**src/rtl/maxpool_fifo.sv**
```systemverilog
// maxpool_fifo
//   Streaming max-pool over windows of Pool_size signed words, followed by a
//   first-word fall-through output FIFO of Depth entries.
//
//   Ports
//     clk        rising-edge clock
//     rst_n      asynchronous active-low reset
//     Clear      synchronous flush of the pooling window and the FIFO
//     In_valid   In_data is valid this cycle
//     In_data    signed input word
//     In_last    accepted word closes the current window early
//     In_ready   block can accept a word this cycle (FIFO not full)
//     Out_valid  Out_data holds a pooled result (FIFO not empty)
//     Out_data   oldest pooled result, presented combinationally
//     Out_ready  consumer takes Out_data this cycle
//     Count      current FIFO occupancy
module maxpool_fifo #(
    parameter int Bit_width = 32,
    parameter int Pool_size = 2,
    parameter int Depth     = 8
) (
    input  logic                        clk,
    input  logic                        rst_n,
    input  logic                        Clear,
    input  logic                        In_valid,
    input  logic signed [Bit_width-1:0] In_data,
    input  logic                        In_last,
    output logic                        In_ready,
    output logic                        Out_valid,
    output logic signed [Bit_width-1:0] Out_data,
    input  logic                        Out_ready,
    output logic [$clog2(Depth):0]      Count
);

    localparam int AW   = $clog2(Depth);
    localparam int CNTW = AW + 1;
    localparam int CW   = (Pool_size > 1) ? $clog2(Pool_size) : 1;
    localparam logic [CW-1:0] WIN_LAST = CW'(Pool_size - 1);

    // Signed maximum; on a tie the current (first) operand is kept.
    function automatic logic signed [Bit_width-1:0] max_s(
        input logic signed [Bit_width-1:0] cur,
        input logic signed [Bit_width-1:0] nxt
    );
        return (nxt > cur) ? nxt : cur;
    endfunction

    logic [CW-1:0]                win_cnt_p0;
    logic signed [Bit_width-1:0]  run_max_p0;
    logic signed [Bit_width-1:0]  max_p0;
    logic                         accept_p0;
    logic                         vld_p0;

    logic signed [Bit_width-1:0]  mem_p1 [Depth];
    logic [AW-1:0]                wr_ptr_p1;
    logic [AW-1:0]                rd_ptr_p1;
    logic [CNTW-1:0]              count_p1;
    logic                         full_p1;
    logic                         pop_p1;

    // ---- Stage p0: window accumulation ----
    assign full_p1   = (count_p1 == CNTW'(Depth));
    assign In_ready  = !full_p1;
    assign accept_p0 = In_valid && In_ready;

    // First word of a window stands alone; later words fold into the running max.
    assign max_p0 = (win_cnt_p0 == '0) ? In_data : max_s(run_max_p0, In_data);
    assign vld_p0 = accept_p0 && ((win_cnt_p0 == WIN_LAST) || In_last);

    always_ff @(posedge clk or negedge rst_n) begin
        if (!rst_n) begin
            win_cnt_p0 <= '0;
            run_max_p0 <= '0;
        end else if (Clear) begin
            win_cnt_p0 <= '0;
            run_max_p0 <= '0;
        end else if (accept_p0) begin
            run_max_p0 <= max_p0;
            if (vld_p0)
                win_cnt_p0 <= '0;
            else
                win_cnt_p0 <= win_cnt_p0 + CW'(1);
        end
    end

    // ---- Stage p1: output FIFO ----
    assign Out_valid = (count_p1 != '0);
    assign pop_p1    = Out_valid && Out_ready;
    assign Out_data  = mem_p1[rd_ptr_p1];
    assign Count     = count_p1;

    // Storage carries data only; occupancy and pointers decide what is visible.
    always_ff @(posedge clk) begin
        if (vld_p0 && !Clear)
            mem_p1[wr_ptr_p1] <= max_p0;
    end

    always_ff @(posedge clk or negedge rst_n) begin
        if (!rst_n) begin
            wr_ptr_p1 <= '0;
            rd_ptr_p1 <= '0;
            count_p1  <= '0;
        end else if (Clear) begin
            wr_ptr_p1 <= '0;
            rd_ptr_p1 <= '0;
            count_p1  <= '0;
        end else begin
            if (vld_p0)
                wr_ptr_p1 <= wr_ptr_p1 + AW'(1);
            if (pop_p1)
                rd_ptr_p1 <= rd_ptr_p1 + AW'(1);
            if (vld_p0 && !pop_p1)
                count_p1 <= count_p1 + CNTW'(1);
            else if (pop_p1 && !vld_p0)
                count_p1 <= count_p1 - CNTW'(1);
        end
    end

endmodule

```
**config.mk**
```make
export PLATFORM = asap7
export DESIGN_NAME = maxpool_fifo
export DESIGN_NICKNAME = d
export VERILOG_FILES = /design/src/rtl/maxpool_fifo.sv
export SDC_FILE = /design/constraint.sdc
export NUM_CORES = 1
export LEC_CHECK = 0
export BUFFER_PORTS_ARGS = -buffer_cell BUFx2_ASAP7_75t_R
export CORE_AREA = 1 1 25.8 26
export CORNER = TC
export DETAILED_ROUTE_END_ITERATION = 10
export DIE_AREA = 0 0 26.8 27
export PLACE_DENSITY = 0.68
export SLEW_MARGIN = 10
export SYNTH_ARGS = -nofsm -noshare
export SYNTH_HDL_FRONTEND = slang
export SYNTH_SLANG_ARGS = --single-unit
```
**constraint.sdc**
```tcl
# times in ps, capacitances in fF
create_clock -name clk -period 850 [get_ports clk]
set_clock_uncertainty 5 [all_clocks]
set_input_delay 42.5 -clock clk [delete_from_list [all_inputs] [get_ports clk]]
set_output_delay 42.5 -clock clk [all_outputs]
set_load 2 [all_outputs]
```
Word-level counts from Yosys, hierarchy flattened
Memories as Yosys holds them, arrays and structs flattened.
Cells that the tools add are included.
- add/sub/neg operators: 5
- magnitude comparators: 1
- equality and inequality tests: 1
- muxes and demuxes: 16
- reduce and logical (&&, ||, !) cells: 16
- operators by type and width (kind ; number):
    two-way mux 32 bit ; 4
    greater-than comparator 32 bit ; 1
    two-way mux 3 bit ; 4
    two-way mux 4 bit ; 3
    adder 3 x 1 -> 3 bit, second input constant ; 2
    logical AND 1 bit ; 6
    nonzero test 2 bit ; 3
    two-way mux 1 bit ; 5
    adder 4 x 1 -> 4 bit, second input constant ; 1
    == test 4 bit, second input constant ; 1
    zero test 1 bit ; 4
    nonzero test 4 bit ; 1
    subtractor 4 x 1 -> 4 bit, second input constant ; 1
    nonzero test 3 bit ; 1
    adder 1 bit, second input constant ; 1
    logical OR 1 bit ; 1
- register bits: 43
- bits in writable memories: 256
- bits of input ports: 38
- output and inout port bits: 38
- logic and storage cells: 45
- memories kept: 1
- memories (memory ; depth ; width ; rd ports ; clocked after memory_dff ; wr ports ; RTL line ; source):
    mem_p1 ; 8 ; 32 ; 1 ; 0 ; 1 ; 54 ; logic signed [Bit_width-1:0] mem_p1 [Depth];

Logic depth before layout (Yosys ltp)
Gate-level depths: netlist of run 1.
- depth after elaboration: 9
- gate-level depth with buffers: 12
- mapped depth without buffers: 11

Worst setup path after synthesis of run 1
No wires, ideal clock.
- path type: register -> register
- start point: register run_max_p0[22]
- end point: memory mem_p1[3][26]
- library setup time: 6.8 ps
- data arrival time: 389.6 ps
- required time: 838.2 ps
- path slack: 448.6 ps
- cell stages (with the launch flop): 10
- path buffers: 2
- cells stage by stage: DFFASRHQNx1 XOR2x2 AND5x1 AND4x1 AO31x2 AOI211x1 BUFx6f BUFx6f OR5x1 OA211x2
- word-level cells in the longest chain between the ends: 3
- RTL lines (item ; RTL line ; source):
    start: declaration ; 49 ; logic signed [Bit_width-1:0] run_max_p0;
    start signal: assignment ; 78 ; run_max_p0 <= max_p0;
    greater-than comparator 32 bit ; 45 ; return (nxt > cur) ? nxt : cur;
    two-way mux 32 bit ; 45 ;
    two-way mux 32 bit ; 67 ; assign max_p0 = (win_cnt_p0 == '0) ? In_data : max_s(run_max_p0, In_data);
    end: declaration ; 54 ;
No other way between the ends.

Worst setup path after layout of run 1
- start point: register run_max_p0[12]
- end point: memory mem_p1[5][4]
The elaborated chain is that of the path after synthesis.

==> out/results.txt, run 1 <==
hold slack final - 4.80 ps
Req. time, crit path - 918 ps
Gate power share - 42.5%
ratio of cells with drive above 1 in the final layout - 39.6%
CTS H-tree lvls - 1
area of the mapped netlist - 304 um2
Peak VDD IR - 2.75 mV
worst slew pin tran - 330 ps
P_sw - 0.566 mW
Die W - 26.8 um
FF-to-FF Start - run_max_p0[12]$_DFFE_PN0P_
gr usage total - 11.4%
commonest non-fill, non-tap cells in the layout - NAND2x1 (334), OA211x2 (327), OR2x2 (266)
Synth top area share - 24.6%
Sum Neg Setup Slack - 0 ps
fin nets - 2,355
Ports - 76
Fmax achieved - 1.77 GHz
Reg-to-Reg End - mem_p1[5][4]$_DFFE_PP_
Sink Count - 299
R2R Setup Slk - 285 ps
cell-internal power - 1.10 mW
Seq/Total Area, Yosys - 29.9%
Lkg Pwr - 258 nW
RSZ-0062 raised after global routing - false
number of CTS-inserted buffers - 19
M2 WL - 2.78 mm
# diodes - 0
Yosys warnings - 1
startpoint types - register
sequential share of power - 37.6%
M4 Wirelength - 801 um
global route overflow - 0
clk buf depth - 3
Power Dens Cells - 5470 mW/mm2
Routed Wire Length - 7.14 mm
worst skew pair latency - 92 ps
First-pass DRT Iterations - 5
cell taking the most area after synthesis - DFFHQNx1
kind of critical path - register to register
Slew Limit Fails - 16
first-pass GRT wire length - 10.9 mm
routed vias - 23,239
r2r worst-path depth - 8
failing checks - max-slew violations
post-layout min period - 565 ps
Hold Path Class - input port to register
Yosys reg bits - 299
final setup fails - 0
via-per-instance ratio - 9.25
initial DRC count - 589
WL/cell - 2.84 um
M3 wire length - 3.48 mm
post-route ant nets - 0
Starting Density - 49.5%
crit path DAT - 634 ps
Reg clk slew, reported paths - 17 ps
Rel. slew slack - -3.21%
Root Driver - BUFx8
DRC Markers - 0
Clock Power Share - 19.9%
Hold Crit Start - In_data[29]
Synth Instances - 2,444
vias in the first global route - 20,066
Area Growth Syn to Fin - 0.259%
final period utilization - 66.5%
GPL Wtd Cong - 0.539
largest net degree at the start of global routing - 221
IO Port Bufs - 75
Sw Ratio - 33.9%
maximum net fanout on the critical path - 127
Die Y - 27 um
endpoints failing hold - 0
most common cell after layout, fill and taps aside - NAND2x1
area of the core - 614 um2
die area - 724 um2
CP Capture Type - register
hold path cells - 4
top post-synthesis cells by area - DFFHQNx1 (25%), OA211x2 (13%), NAND2x1 (9.6%)
Min-Delay Endpoint - mem_p1[7][29]$_DFFE_PP_
Max-Cap Viols - 0
CTS tree - done
Rows - 92
outcome - finished with violations
Distinct cells, synth - 37
Detailed Place HPWL - 3.66 mm
syn avg cell area - 0.124 um2
[cells in the mapped netlist (all sizes together)]
| master | n |
|---|---|
| AND2 | 44 |
| AND3 | 40 |
| AND4 | 7 |
| AND5 | 37 |
| AO21 | 38 |
| AO211 | 1 |
| AO22 | 8 |
| AO221 | 4 |
| AO31 | 1 |
| AOI21 | 4 |
| AOI211 | 1 |
| AOI22 | 2 |
| AOI221 | 32 |
| BUF | 309 |
| DFFASRHQN | 43 |
| DFFHQN | 256 |
| FA | 2 |
| INV | 146 |
| MAJ | 3 |
| NAND2 | 334 |
| NOR2 | 66 |
| OA21 | 33 |
| OA211 | 327 |
| OA22 | 2 |
| OA221 | 1 |
| OA31 | 63 |
| OAI21 | 38 |
| OAI22 | 1 |
| OR2 | 266 |
| OR3 | 81 |
| OR5 | 224 |
| TIEHI | 1 |
| XNOR2 | 6 |
| XOR2 | 23 |
[routing by layer]
layer	part of all wire [%]	up-vias	GRT usage [%]
M1	-	8538	-
M3	49	1509	23.0
M5	1.2	0	1.03
M4	11	94	2.31
M7	0	-	0
M2	39	13098	28.8
M6	0	0	0
[sequential cells by signal, indices dropped and copies added, names as in the netlist]
| register | flops |
|---|---|
| mem_p1 | 256 |
| run_max_p0 | 32 |
| Count | 4 |
| rd_ptr_p1 | 3 |
| wr_ptr_p1 | 3 |
| win_cnt_p0 | 1 |
[worst max-delay path: stages (launching register included)]
cell         delay [ps]
DFFASRHQNx1          70
XOR2x2               39
AND5x1               48
AND4x1               40
AO31x2               31
AO211x2              80
AND3x1               51
BUFx6f               42
OA211x2              62
[logic make-up (layout without fill, tap and decap cells)]
group           after synthesis  count (layout)  share of synthesized area (%)
fa+ha+maj                     5               5                          0.264
compound gates              556             556                           24.1
flops                       299             299                           29.9
simple gates               1099            1099                           34.2
xor+xnor                     29              29                           1.53
other cells                   1              43                         0.0144
buf+inv                     455             296                           9.99
[final cells by class]
class                      count  area, um2
fill                        3077        310
tie                           43       1.88
clock buffer                  31       7.28
inverter                     146       6.40
clock inverter                 2      0.248
timing repair buffer         117       10.0
tap                          184       5.37
multi-input combinational   1689        183
sequential                   299       91.0
[worst max-delay path by stage]
stage / to / from
2_1_floorplan: mem_p1[3][26]$_DFFE_PP_ / run_max_p0[22]$_DFFE_PN0P_
3_3_place_gp: mem_p1[3][4]$_DFFE_PP_ / In_data[28]
3_5_place_dp: mem_p1[5][4]$_DFFE_PP_ / In_data[12]
4_1_cts: mem_p1[0][12]$_DFFE_PP_ / Count[2]$_DFFE_PN0P_
5_1_grt: mem_p1[5][4]$_DFFE_PP_ / run_max_p0[28]$_DFFE_PN0P_
6_report: mem_p1[5][4]$_DFFE_PP_ / run_max_p0[12]$_DFFE_PN0P_
[metrics by stage]
stage | power, mW | setup slack, ps | area, um2 | util, % | std cells
floorplan | 1.24 | 449 | 306 | - | 2486
global placement | 1.34 | 318 | 296 | 48.2 | 2467
detailed placement | 1.35 | 316 | 296 | 48.2 | 2467
CTS | 1.67 | 323 | 305 | 49.6 | 2511
global route | 1.72 | 278 | 305 | 49.6 | 2511
finish | 1.67 | 285 | 305 | 49.6 | 2511
[timing repair]
| item | 4_1_cts | 5_1_grt |
|---|---|---|
| hold buffers | 11 | 0 |
| endpoints found under the setup margin | 0 | 0 |
| setup buffers | 0 | 0 |
| endpoints found under the hold margin | 51 | 0 |
| resized for setup | 0 | 0 |
[power groups by stage]
stage	Clock, mW	Sequential (mW)	Combinational, mW
floorplan	0	0.631	0.608
global placement	0	0.637	0.703
detailed placement	0	0.638	0.708
CTS	0.334	0.627	0.710
global route	0.346	0.631	0.743
finish	0.332	0.626	0.708
Note: power is estimated with default switching activity, not from simulation.
==> inputs of run 2 (changes only) <==
Settings changed: PLACE_DENSITY 0.68 to 0.71.
Clock period 850 ps to 474 ps, I/O delays scaled along.
==> run 2 against run 1 <==
First-iteration DRC count rose by 18%. Combinational power up 81%. Wire length decreased by 2.0%. The run ends with max-slew violations, negative setup slack unresolved. Sequential share of layout area decreased by 0.54 points. Fmax grew 4.8%. Global-route usage down 0.19 points. Non-clock buffer count up 54. Critical path depth unchanged. Highest routed layer unchanged. Critical path type unchanged. Worst setup slack got worse by 350 ps. Sequential power grew 79%. Hold slack worse by 4.7 ps.
==> out/results.txt, run 2 (synthesis results as in run 1) <==
outcome - finished with violations
failing checks - max-slew violations, negative setup slack
Slew Limit Fails - 49
Peak VDD IR - 3.94 mV
gr usage total - 11.2%
Ports - 76
most common cell after layout, fill and taps aside - NAND2x1
crit path DAT - 604 ps
Sink Count - 299
number of CTS-inserted buffers - 18
Max-Cap Viols - 0
Area Growth Syn to Fin - 2.09%
die area - 724 um2
CP Capture Type - register
design area - 310 um2
Hold Path Class - input port to async pin
first-pass GRT wire length - 10.8 mm
R2R Setup Slk - -66 ps
# diodes - 0
Sum Neg Setup Slack - -4178 ps
Die Y - 27 um
Reg clk slew, reported paths - 17 ps
CTS tree - done
Root Driver - BUFx8
Rel. slew slack - -9.11%
DRC Markers - 0
Layout fillers - 3,058
Power Dens Cells - 9530 mW/mm2
worst skew pair latency - 91 ps
hold slack final - 0.0861 ps
First-pass DRT Iterations - 4
final period utilization - 114%
worst slew pin tran - 349 ps
Fmax achieved - 1.85 GHz
maximum net fanout on the critical path - 144
kind of critical path - register to register
endpoints failing hold - 0
initial DRC count - 693
filler-free cell count of the finished design - 2,563
via-per-instance ratio - 9.10
worst slack, placed - 43.9 ps
fin nets - 2,408
Rows - 92
startpoint types - register
routed vias - 23,332
Req. time, crit path - 539 ps
r2r worst-path depth - 8
RSZ-0062 raised after global routing - true
FF-to-FF Start - run_max_p0[12]$_DFFE_PN0P_
commonest non-fill, non-tap cells in the layout - NAND2x1 (334), OA211x2 (327), OR2x2 (266)
area of the core - 614 um2
Placed Area - 300 um2
Die W - 26.8 um
final worst slack - -65.6 ps
clk buf depth - 3
largest net degree at the start of global routing - 170
max FFs per register - 256
Detailed Place HPWL - 3.81 mm
vias in the first global route - 20,381
WL/cell - 2.73 um
final setup fails - 107
Reg-to-Reg End - mem_p1[5][23]$_DFFE_PP_
post-route ant nets - 0
Routed Wire Length - 7.00 mm
global route overflow - 0
placed cells - 2,491
post-layout min period - 540 ps
Lkg Pwr - 269 nW
Starting Density - 49.5%
GPL Wtd Cong - 0.543
ratio of cells with drive above 1 in the final layout - 40.9%
CTS H-tree lvls - 1
IO Port Bufs - 75
Top reg by flops - mem_p1
-- run 2: changes by cell type in the layout (fill, tap and decap cells not counted), sizes merged --
cell | before | now
BUF | 148 | 201
INV | 148 | 147
-- run 2: worst max path at each step --
stage,startpoint,end,depth (start not counted)
2_1_floorplan,run_max_p0[22]$_DFFE_PN0P_,mem_p1[3][26]$_DFFE_PP_,9
3_3_place_gp,run_max_p0[12]$_DFFE_PN0P_,mem_p1[1][27]$_DFFE_PP_,8
3_5_place_dp,run_max_p0[22]$_DFFE_PN0P_,mem_p1[4][5]$_DFFE_PP_,8
4_1_cts,rd_ptr_p1[1]$_DFFE_PN0P_,Out_data[11],5
5_1_grt,run_max_p0[21]$_DFFE_PN0P_,mem_p1[2][12]$_DFFE_PP_,8
6_report,run_max_p0[12]$_DFFE_PN0P_,mem_p1[5][23]$_DFFE_PP_,8
-- run 2: what timing repair did --
action | in CTS | in global routing
setup endpoints to repair | 0 | 66
hold buffers | 37 | 0
endpoints found under the hold margin | 163 | 0
resized for setup | 0 | 3
setup buffers | 0 | 4
-- run 2: final cells by class --
cell class                 count  area, um2  area share, %
clock buffer                  30       6.63           2.14
timing repair buffer         171       16.4           5.29
tap                          184       5.37           1.73
multi-input combinational   1689        183           58.8
sequential                   299       91.0           29.3
inverter                     146       6.40           2.06
tie                           43       1.88          0.606
clock inverter                 1     0.0729         0.0235
-- run 2: layer usage --
layer / track usage (%) / wire length, um
M5: 1.19 / 88
M3: 23.4 / 3510
M7: 0 / 0
M4: 1.69 / 774
M2: 27.8 / 2620
M6: 0 / 0
-- run 2: report_power, final --
part | internal [mW] | switching (mW)
combinational | 0.680 | 0.601
sequential | 0.988 | 0.135
clock | 0.284 | 0.269
total | 1.95 | 1.00
-- run 2: through the flow --
step	total power, mW	utilization (%)
finish	2.96	50.5
global route	3.05	50.5
CTS	2.96	50.4
detailed placement	2.42	48.9
global placement	2.40	48.9
floorplan	2.22	-
-- run 2: worst max-delay path, cell delays in order, from the launching register on --
cell,delay [ps]
DFFASRHQNx1,70
XOR2x2,40
AND5x1,48
AND4x1,39
AO31x2,30
AO211x2,27
AND3x1,43
BUFx24,39
OA211x2,69
==> inputs of run 3 (changes only) <==
Settings changed: PLACE_DENSITY 0.71 to 0.68.
Clock period 474 ps to 580 ps, I/O delays scaled along.
==> run 3 against run 2 <==
Hold slack gained 5.9 ps. Fmax grew 9.5%. Power shrank 16%. Cell area shrank 0.47%. Die area is the same. Clock power shrank 8.5%. Critical endpoint is now mem_p1[1][4]$_DFFE_PP_. The flow now finishes without violations. Register-to-register slack gained 150 ps. Sequential cell count is the same. Combinational power shrank 18%. Worst setup slack gained 150 ps. Global-route usage grew 0.37 points.
==> out/results.txt, run 3 (synthesis results as in run 1) <==
first-pass GRT wire length - 11.1 mm
endpoints failing hold - 0
CTS resizes - 0
Sink Count - 299
Peak VDD IR - 4.14 mV
max FFs per register - 256
Routed Wire Length - 7.28 mm
r2r worst-path depth - 8
CTS tree - done
M4 Wirelength - 858 um
most common cell after layout, fill and taps aside - NAND2x1
Rel. slew slack - 12.6%
Power Dens Cells - 8000 mW/mm2
Reg clk slew, reported paths - 17 ps
final setup fails - 0
cell mode on critical path - AND4x1
CP max stage cell - DFFASRHQNx1
Die W - 26.8 um
die area - 724 um2
Rows - 92
Crit path max-delay family - simple AND/OR/NAND/NOR gates
GPL Wtd Cong - 0.557
vias in the first global route - 20,380
Detailed Place HPWL - 3.83 mm
initial DRC count - 651
gr usage total - 11.6%
final period utilization - 85.0%
commonest non-fill, non-tap cells in the layout - NAND2x1 (334), OA211x2 (327), OR2x2 (266)
crit path DAT - 570 ps
Sum Neg Setup Slack - 0 ps
Ports - 76
IO Port Bufs - 75
Root Driver - BUFx8
Top reg by flops - mem_p1
maximum net fanout on the critical path - 132
Req. time, crit path - 657 ps
# diodes - 0
fin nets - 2,395
Slew Limit Fails - 0
number of CTS-inserted buffers - 19
Hold Path Class - input port to register
ratio of cells with drive above 1 in the final layout - 40.6%
RSZ-0062 raised after global routing - false
Crit path depth - 8
M2 WL - 2.77 mm
cts hold-fix bufs - 44
Crit. Startpoint - run_max_p0[28]$_DFFE_PN0P_
clk buf depth - 3
largest net degree at the start of global routing - 190
Die Y - 27 um
worst slew pin tran - 280 ps
post-layout min period - 493 ps
FF-to-FF Start - run_max_p0[28]$_DFFE_PN0P_
CTS H-tree lvls - 1
hold path cells - 5
CP Capture Point - mem_p1[1][4]$_DFFE_PP_
critical path's largest stage delay - 72 ps
M3 wire length - 3.54 mm
DRC Markers - 0
Max-Cap Viols - 0
Reg-to-Reg End - mem_p1[1][4]$_DFFE_PP_
worst skew pair latency - 91 ps
startpoint types - register
CP Capture Type - register
Lkg Pwr - 264 nW
postcts setup bufs - 0
routed vias - 23,604
Fmax achieved - 2.03 GHz
kind of critical path - register to register
global route overflow - 0
outcome - finished clean
post-route ant nets - 0
First-pass DRT Iterations - 6
WL/cell - 2.85 um
Buf/Inv on CP - 1
Area Growth Syn to Fin - 1.61%
area of the core - 614 um2
via-per-instance ratio - 9.25
R2R Setup Slk - 87 ps
Starting Density - 49.5%
hold slack final - 5.97 ps
worst path cell trace - XOR2x2, AND4x1, AND4x1, AO31x2, AOI21x1, BUFx10, OR5x1, OA211x2
==> run 3: area by class of cell <==
type                       count  area, um2
clock buffer                  30       7.52
clock inverter                 3      0.496
tap                          184       5.37
fill                        3038        306
multi-input combinational   1689        183
timing repair buffer         157       13.6
sequential                   299       91.0
tie                           43       1.88
inverter                     146       6.40
==> run 3: where the power goes <==
part	internal [mW]	total, mW	switching, mW
sequential	0.807	0.918	0.111
clock	0.273	0.505	0.232
combinational	0.552	1.05	0.495
==> run 3: worst min path at each step <==
stage | start | end | slack, ps
final | Clear | win_cnt_p0$_DFFE_PN0P_ | 6
after global routing | Clear | win_cnt_p0$_DFFE_PN0P_ | 4
after floorplan | rst_n | Count[0]$_DFFE_PN0P_ | 3
after CTS | Clear | win_cnt_p0$_DFFE_PN0P_ | 2
after detailed placement | Clear | win_cnt_p0$_DFFE_PN0P_ | 50
after global placement | Clear | win_cnt_p0$_DFFE_PN0P_ | 50
==> run 3: worst reg2reg max path: stages (launching register included) <==
cell and delay, ps:
DFFASRHQNx1 72, XOR2x2 40, AND4x1 49, AND4x1 45, AO31x2 32, AOI21x1 20
BUFx10 44, OR5x1 141, OA211x2 37
==> run 3: per-layer routing <==
metal	vias to the layer above	GRT usage, %	share of wire (%)
M1	8618	-	-
M2	13235	28.4	38
M3	1638	23.5	49
M4	113	2.95	12
M5	0	1.27	1.5
M6	0	0	0
M7	-	0	0
==> run 3: metrics by stage <==
| step | std cells | setup slack, ps | cell area (um2) | util (%) | total power [mW] |
|---|---|---|---|---|---|
| 6_report | 2551 | 87.2 | 309 | 50.3 | 2.47 |
| 5_1_grt | 2551 | 83.0 | 309 | 50.3 | 2.55 |
| 4_1_cts | 2551 | 96.4 | 309 | 50.3 | 2.47 |
| 3_5_place_dp | 2474 | 117 | 298 | 48.4 | 1.98 |
| 3_3_place_gp | 2474 | 120 | 298 | 48.4 | 1.97 |
| 2_1_floorplan | 2486 | 179 | 306 | - | 1.82 |
